$ cat src/rtl/uart_rx.sv
// uart_rx: oversampled UART receiver with 2-of-3 bit vote and valid/ready output.
// Parity checking is compiled in only when UART_RX_PARITY_EN is defined.
module uart_rx #(
  parameter int DATA_BITS = 8
) (
  input  logic                 clk,
  input  logic                 rst_n,
  input  logic                 rx,
  input  logic                 baud_sample_6th,
  input  logic                 baud_sample_8th,
  input  logic                 baud_sample_10th,
  input  logic                 baud_sample_16th,
`ifdef UART_RX_PARITY_EN
  input  logic                 cfg_parity_en,
  input  logic                 cfg_parity_odd,
`endif
  output logic                 baud_clear,
  output logic [DATA_BITS-1:0] rx_data,
  output logic                 rx_valid,
  input  logic                 rx_ready,
  output logic                 rx_frame_err,
  output logic                 rx_parity_err,
  output logic                 rx_overrun,
  output logic                 rx_busy
);
  typedef enum logic [2:0] {S_IDLE, S_START, S_DATA, S_PARITY, S_STOP} state_t;
  state_t               r_state;
  logic                 r_sync1, r_sync2, r_prev;
  logic [1:0]           r_warm;
  logic                 r_v6, r_v8;
  logic [2:0]           r_cnt;
  logic [DATA_BITS-1:0] r_shift;
  logic                 w_fall, w_bit, w_done, w_par_en, w_perr;

  assign w_fall     = r_prev & ~r_sync2;
  assign w_bit      = (r_v6 & r_v8) | (r_v6 & r_sync2) | (r_v8 & r_sync2);
  assign w_done     = (r_state == S_STOP) & baud_sample_10th;
  assign baud_clear = (r_state == S_IDLE) & w_fall;
  assign rx_busy    = r_state != S_IDLE;

  // r_warm keeps the reset-time highs of the synchronizer from looking like a real idle line
  always_ff @(posedge clk or negedge rst_n) begin
    if (!rst_n) begin
      r_sync1 <= 1'b1;
      r_sync2 <= 1'b1;
      r_prev  <= 1'b0;
      r_warm  <= 2'b00;
      r_v6    <= 1'b0;
      r_v8    <= 1'b0;
    end else begin
      r_sync1 <= rx;
      r_sync2 <= r_sync1;
      r_warm  <= {r_warm[0], 1'b1};
      r_prev  <= r_sync2 & r_warm[1];
      if (baud_sample_6th) r_v6 <= r_sync2;
      if (baud_sample_8th) r_v8 <= r_sync2;
    end
  end

  always_ff @(posedge clk or negedge rst_n) begin
    if (!rst_n) begin
      r_state <= S_IDLE;
      r_cnt   <= 3'd0;
      r_shift <= '0;
    end else begin
      case (r_state)
        S_IDLE:   if (w_fall) r_state <= S_START;
        S_START:  if (baud_sample_10th && w_bit) r_state <= S_IDLE;
                  else if (baud_sample_16th) begin
                    r_state <= S_DATA;
                    r_cnt   <= 3'd0;
                  end
        S_DATA: begin
          if (baud_sample_10th) r_shift[r_cnt] <= w_bit;
          if (baud_sample_16th) begin
            r_cnt <= r_cnt + 3'd1;
            if (r_cnt == 3'(DATA_BITS - 1)) r_state <= w_par_en ? S_PARITY : S_STOP;
          end
        end
        S_PARITY: if (baud_sample_16th) r_state <= S_STOP;
        S_STOP:   if (baud_sample_10th) r_state <= S_IDLE;
        default:  r_state <= S_IDLE;
      endcase
    end
  end

`ifdef UART_RX_PARITY_EN
  logic r_par_en, r_par_odd, r_par;
  assign w_par_en = r_par_en;
  assign w_perr   = r_par_en & (^{r_shift, r_par} ^ r_par_odd);
  always_ff @(posedge clk or negedge rst_n) begin
    if (!rst_n) begin
      r_par_en  <= 1'b0;
      r_par_odd <= 1'b0;
      r_par     <= 1'b0;
    end else begin
      if (baud_clear) begin
        r_par_en  <= cfg_parity_en;
        r_par_odd <= cfg_parity_odd;
      end
      if (r_state == S_PARITY && baud_sample_10th) r_par <= w_bit;
    end
  end
`else
  assign w_par_en = 1'b0;
  assign w_perr   = 1'b0;
`endif

  // a completion always loads; an unconsumed word being replaced flags overrun
  always_ff @(posedge clk or negedge rst_n) begin
    if (!rst_n) begin
      rx_data       <= '0;
      rx_valid      <= 1'b0;
      rx_frame_err  <= 1'b0;
      rx_parity_err <= 1'b0;
      rx_overrun    <= 1'b0;
    end else begin
      rx_overrun <= w_done & rx_valid & ~rx_ready;
      if (w_done) begin
        rx_data       <= r_shift;
        rx_frame_err  <= ~w_bit;
        rx_parity_err <= w_perr;
        rx_valid      <= 1'b1;
      end else if (rx_ready) begin
        rx_valid <= 1'b0;
      end
    end
  end
endmodule

$ cat config.mk
export PLATFORM = ihp-sg13g2
export DESIGN_NAME = uart_rx
export DESIGN_NICKNAME = d
export VERILOG_FILES = /design/src/rtl/uart_rx.sv
export SDC_FILE = /design/constraint.sdc
export NUM_CORES = 1
export LEC_CHECK = 0
export BUFFER_PORTS_ARGS = -buffer_cell sg13g2_buf_2
export CAP_MARGIN = 40
export CORE_MARGIN = 25
export CORE_UTILIZATION = 50
export CTS_CLUSTER_DIAMETER = 30
export DETAILED_ROUTE_END_ITERATION = 10
export GPL_TIMING_DRIVEN = 0
export HOLD_SLACK_MARGIN = 0.05
export MAX_ROUTING_LAYER = Metal4
export PLACE_DENSITY = 0.74
export SETUP_SLACK_MARGIN = 0.5
export SYNTH_ARGS = -nofsm -noshare
export SYNTH_HDL_FRONTEND = slang
export SYNTH_SLANG_ARGS = --single-unit
$ cat constraint.sdc
create_clock -name clk -period 1.16 [get_ports clk]
set_clock_uncertainty 0.1 [all_clocks]
set_input_delay 0.058 -clock clk [delete_from_list [all_inputs] [get_ports clk]]
set_output_delay 0.058 -clock clk [all_outputs]
set_load 0.1 [all_outputs]
==> results of run 1 <==
registers in the layout (all words and copies together) (netlist names):
signal and cells:
rx_overrun 1, rx_valid 1, r_prev 1, r_shift 8, r_v6 1, r_state 3, r_v8 1, rx_frame_err 1
r_warm 2, rx_data 8, r_sync2 1, r_sync1 1, r_cnt 3
stage by stage:
stage          setup WS [ns]  instances  TNS (ns)
2_1_floorplan         0.1979        118         0
3_3_place_gp          0.1221        138         0
3_5_place_dp         -0.2708        149    -2.123
4_1_cts              0.06119        194         0
5_1_grt             -0.04392        204   -0.2014
6_report             0.02149        204         0
worst max-delay path: cells and delay by family (launching register included):
family | cells | cell delay (ns)
buf+inv | 5 | 0.43
flops | 1 | 0.19
mux | 1 | 0.14
simple gates | 2 | 0.15
timing repair:
action / in CTS / in global routing
setup buffers: 29 / 10
endpoints found under the hold margin: 11 / 4
gates resized for setup: 61 / 16
endpoints found under the setup margin: 46 / 38
pin swaps: 9 / 8
power breakdown:
part	switching, mW	total [mW]	internal, mW
clock	0.277	0.590	0.313
combinational	0.986	2.10	1.11
sequential	0.195	2.12	1.92
total	1.46	4.81	3.35
final timing paths:
check                            from           end  slack, ns  cells past startpoint
max                        r_state[0]    rx_data[5]       0.02                      8
min                          rx_ready    rx_overrun      -0.04                      3
max reg2reg                r_state[0]    rx_data[5]       0.02                      8
min reg2reg                 r_warm[0]     r_warm[1]       0.10                      0
max in group asynchronous       rst_n    rx_data[5]       0.56                      4
min in group asynchronous       rst_n  rx_frame_err       0.19                      3
layout by cell type, fill, tap and decap left out, types with 3 or more instances in the layout:
cell           synthesis  layout
o21ai_1                9       9
mux2_1                17      17
dfrbpq_2               0      13
dfrbpq_1              32      19
dlygate4sd3_1          0       4
buf_1                  2      42
nor2_1                 5       4
a21o_1                 3       3
buf_4                  1      12
nor3_2                 0       4
buf_8                  1       8
nand2_2                1       4
buf_16                 0      15
inv_1                  6       4
buf_2                  2      11
a21oi_1                5       4
metal layers:
layer   global-route usage [%]  vias to the layer above  routed length, um
Metal1                       -                      606                  -
Metal4                  0.1635                        0                307
Metal5                       -                        -                  0
Metal2                   13.99                      563               3093
Metal3                   8.034                       47               2378
cell families after synthesis:
kind of cell,synth area share [%]
mux,12.16
flops,61.80
other cells,0.5723
buf+inv,4.077
simple gates,14.45
compound gates,6.937
area by class of cell:
type,instances,area [um^2],area share (%)
plain buffers,6,110.7,2.707
clock buffers,12,152.4,3.728
inverters,6,36.29,0.8877
repair buffers,74,1250,30.58
tie cells,2,14.52,0.3551
flip-flops and latches,32,1591,38.93
multi-input cells,72,932.6,22.81
==> impl_metrics.env, run 1 <==
export IMPL_yosysMostFrequentCell="dfrbpq_1"
export IMPL_hpwlAfterDp_mm=3.206
export IMPL_p_total_mw=4.810
export IMPL_max_stage_delay_ns=0.19
export IMPL_synth_top_area_share_pct=61.80
export IMPL_num_vias=1216
export IMPL_worstSetupPathType="reg -> reg"
export IMPL_n_fill_cell=142
export IMPL_finalMaxSlewViolations=0
export IMPL_antenna_found_initial=0
export IMPL_drv_fanout=0
export IMPL_portBuffers=20
export IMPL_netlist_top_cells_area="dfrbpq_1 (62%), mux2_1 (12%), o21ai_1 (3.2%)"
export IMPL_die_x_um=121.2
export IMPL_fmax_ghz=0.8783
export IMPL_ir_worst_vdd_uv=9161
export IMPL_cts_tree="done"
export IMPL_drive_gt1_share_pct=38.73
export IMPL_synthCells=118
export IMPL_final_core_util_pct=85.15
export IMPL_core_area_um2=4801
export IMPL_ys_seq_area_share_pct=61.80
export IMPL_num_io_pins=22
export IMPL_yosys_area_top_type="dfrbpq_1"
export IMPL_yosys_register_bits=32
export IMPL_numClockSinks=32
export IMPL_postCtsHoldBufs=4
export IMPL_postLayoutCellArea_um2=4088
export IMPL_clk_latency_ns=0.22
export IMPL_dr_pass1_iters=4
export IMPL_end_kind="register"
export IMPL_wl_per_cell_um=28.33
export IMPL_drc=0
export IMPL_status="finished, violations left"
export IMPL_h_tree_depth=3
export IMPL_finalHoldViolCount=3
export IMPL_wl_mm=5.779
export IMPL_grt_pass1_vias=1237
export IMPL_grt_pass1_wl_mm=8.215
export IMPL_diodes=0
export IMPL_synthesis_nets=126
export IMPL_rows=18
export IMPL_synth_area_um2=2537
export IMPL_detail_route_vias_per_cell=5.961
export IMPL_maxSlewHeadroom_pct=90.70
export IMPL_worst_pin_slew_ns=0.2332
export IMPL_worstPathArrival_ns=1.13
export IMPL_grt_usage_pct=7.456
export IMPL_synth_cell_type_count=28
export IMPL_nNetsFinal=211
export IMPL_worstPathCellList="buf_8 > buf_16 > nor2_2 > nand3_1 > buf_4 > buf_8 > buf_16 > mux2_1"
export IMPL_synthTopCellsByCount="dfrbpq_1 (32), mux2_1 (17), o21ai_1 (9)"
export IMPL_cap_violations=0
export IMPL_routabilityCongestion=0.6225
export IMPL_p_leak_nw=96.99
export IMPL_hold_path_class="in -> reg"
export IMPL_grt_max_degree=9
export IMPL_clock_tree_buffer_depth=2
export IMPL_ys_flop_type="dfrbpq_1"
export IMPL_grt_overflow_total=0
export IMPL_cts_root_buf="buf_4"
export IMPL_rsz0062_at_grt="true"
export IMPL_postSynthAreaPerCell_um2=21.50
export IMPL_die_area_um2=14700
export IMPL_ant_nets=0
export IMPL_violations="negative hold slack"
export IMPL_yosys_warnings=1
export IMPL_placed_area_um2=2894
export IMPL_critical_path_required_ns=1.15
export IMPL_slowest_stage="dfrbpq_1"
export IMPL_min_period_over_period_pct=98.15
export IMPL_timing_hold_ws_ns=-0.03614
export IMPL_taps=0
export IMPL_clkTransAtPathRegs_ns=0.04
export IMPL_cts_buffers=9
export IMPL_power_per_cell_area_nw_per_um2=1177
export IMPL_setup_viol_count_final=0
export IMPL_crit_path_start_kind="register"
export IMPL_path_max_fanout=8
export IMPL_drtIter0Drc=81
export IMPL_initial_core_util_pct=52.83
export IMPL_area_growth_pct=61.16
export IMPL_dieHeight_um=121.2
export IMPL_period_minus_slack_ns=1.139
Power figures use the tool's default switching activity.
==> inputs of run 2 (changes only) <==
CORE_MARGIN = 35   (was 25)
SKIP_LAST_GASP = 1   (was default)
==> run 2 against run 1 <==
  * The run ends with negative hold slack, negative setup slack unresolved
  * Register-to-register slack lost 0.07 ns
  * Die area grew 36%
  * Sequential share of layout area shrank 1.3 points
  * Sequential cell count is the same
  * Final cell count grew 6.4%
  * Largest power group is now combinational logic
==> impl_metrics.env, run 2 (synthesis gave the netlist of run 1 again) <==
export IMPL_wl_metal4_um=576
export IMPL_fmax_ghz=0.8272
export IMPL_dr_pass1_iters=4
export IMPL_highest_layer="Metal4"
export IMPL_grt_pass1_wl_mm=9.064
export IMPL_portBuffers=20
export IMPL_num_vias=1345
export IMPL_top_regs="r_shift (8), rx_data (8)"
export IMPL_clock_tree_buffer_depth=2
export IMPL_hp_start="rx_ready"
export IMPL_power_frac_clock_pct=12.9
export IMPL_cap_violations=0
export IMPL_final_core_util_pct=87.95
export IMPL_diodes=0
export IMPL_p_int_mw=3.463
export IMPL_setup_viol_count_final=3
export IMPL_cts_buffers=9
export IMPL_dieHeight_um=141.2
export IMPL_routabilityCongestion=0.6179
export IMPL_core_area_um2=4834
export IMPL_min_period_over_period_pct=104.2
export IMPL_layout_common_cells="buf_1 (52), mux2_1 (17), dfrbpq_2 (17)"
export IMPL_path_max_fanout=6
export IMPL_numClockSinks=32
export IMPL_antenna_found_initial=0
export IMPL_worstSetupPathType="reg -> reg"
export IMPL_detail_route_vias_per_cell=6.198
export IMPL_crit_path_start_kind="register"
export IMPL_multi_input_area_um2=939.9
export IMPL_cts_tree="done"
export IMPL_end_kind="register"
export IMPL_hpwlAfterDp_mm=3.411
export IMPL_taps=0
export IMPL_timing_rr_start="r_state[0]"
export IMPL_ff2ff_path_depth=8
export IMPL_drc=0
export IMPL_drv_fanout=0
export IMPL_clkTransAtPathRegs_ns=0.04
export IMPL_clk_latency_ns=0.22
export IMPL_stdcell_count=217
export IMPL_die_area_um2=19940
export IMPL_swShare_pct=30.73
export IMPL_finalMaxSlewViolations=0
export IMPL_drive_gt1_share_pct=40.55
export IMPL_wl_mm=6.881
export IMPL_worst_slack_ns=-0.04895
export IMPL_grt_overflow_total=0
export IMPL_initial_core_util_pct=52.48
export IMPL_p_total_mw=5.000
export IMPL_die_x_um=141.2
export IMPL_worst_pin_slew_ns=0.2494
export IMPL_combPwrFrac_pct=44.6
export IMPL_p_leak_nw=94.28
export IMPL_switchingPower_mw=1.536
export IMPL_ant_nets=0
export IMPL_drtIter0Drc=129
export IMPL_seqCellArea_um2=1598
export IMPL_rows=18
export IMPL_num_io_pins=22
export IMPL_wl_metal3_mm=2.701
export IMPL_h_tree_depth=3
export IMPL_dp_cells=148
export IMPL_min_to="rx_overrun"
export IMPL_wl_metal2_mm=3.603
export IMPL_grt_max_degree=9
export IMPL_maxSlewHeadroom_pct=90.05
export IMPL_ir_worst_vdd_uv=5602
export IMPL_grt_pass1_vias=1282
export IMPL_area_growth_pct=67.60
export IMPL_rr_endpoint="r_shift[1]"
export IMPL_timing_hold_ws_ns=-0.04224
export IMPL_critical_path_required_ns=1.16
export IMPL_hold_path_class="in -> reg"
export IMPL_min_path_cells=3
export IMPL_wl_per_cell_um=31.71
export IMPL_status="finished, violations left"
export IMPL_period_minus_slack_ns=1.209
export IMPL_cts_root_buf="buf_4"
export IMPL_postCtsHoldBufs=4
export IMPL_reg2reg_slack_ns=-0.05
export IMPL_nNetsFinal=220
export IMPL_worstPathArrival_ns=1.21
export IMPL_seqPwrFrac_pct=42.5
export IMPL_violations="negative hold slack, negative setup slack"
export IMPL_grt_usage_pct=5.735
export IMPL_final_common_cell="buf_1"
export IMPL_rsz0062_at_grt="true"
export IMPL_finalHoldViolCount=2
export IMPL_n_fill_cell=118
export IMPL_power_per_cell_area_nw_per_um2=1176
-- run 2: critical path: stages (launching register included) --
cell and delay [ns]:
dfrbpq_2 0.19, buf_8 0.08, buf_16 0.07, nor2b_2 0.06, nand2_2 0.11, buf_1 0.11
buf_2 0.09, nor3_2 0.10, mux2_1 0.19
-- run 2: routing by layer --
layer	vias up	track usage (%)
Metal5	-	-
Metal4	0	0.1577
Metal3	68	6.180
Metal2	650	10.75
Metal1	627	-
-- run 2: cell type report --
type / instances / share of cell area (%)
inverters: 6 / 0.8963
multi-input cells: 72 / 22.11
flip-flops and latches: 32 / 37.60
clock buffers: 16 / 4.268
tie cells: 2 / 0.3414
plain buffers: 6 / 2.603
repair buffers: 83 / 32.18
-- run 2: worst max-delay path by stage --
| stage | depth (start not counted) | start | endpoint | slack [ns] |
|---|---|---|---|---|
| finish | 8 | r_state[0] | r_shift[1] | -0.05 |
| global route | 6 | r_state[1] | r_shift[1] | -0.08 |
| CTS | 8 | r_state[0] | rx_data[1] | 0.06 |
| detailed placement | 7 | r_state[0] | rx_data[1] | -0.25 |
| global placement | 5 | r_state[0] | rx_data[1] | 0.10 |
| floorplan | 4 | r_state[0] | r_state[0] | 0.20 |
-- run 2: power groups by stage --
stage	Combinational [mW]	Sequential, mW	Clock (mW)
after global placement	1.21	2.04	0
final	2.23	2.13	0.643
after global routing	2.32	2.14	0.695
after floorplan	0.622	2.40	0
after CTS	2.00	2.10	0.633
after detailed placement	1.25	2.05	0
-- run 2: stage by stage --
stage / setup slack, ns / TNS (ns) / hold slack [ns] / instance area (um^2)
CTS: 0.05922 / 0 / -0.03669 / 4021
global placement: 0.1008 / 0 / 0.06651 / 2814
global route: -0.08322 / -0.2389 / -0.05048 / 4251
finish: -0.04895 / -0.07465 / -0.04224 / 4251
detailed placement: -0.2475 / -1.789 / 0.06890 / 2887
floorplan: 0.1979 / 0 / 0.008838 / 2633
-- run 2: timing repair --
item / in CTS / in global routing
hold endpoints to repair: 11 / 5
setup buffers: 34 / 15
pin swaps: 9 / 9
gates resized for setup: 75 / 13
setup endpoints to repair: 38 / 38
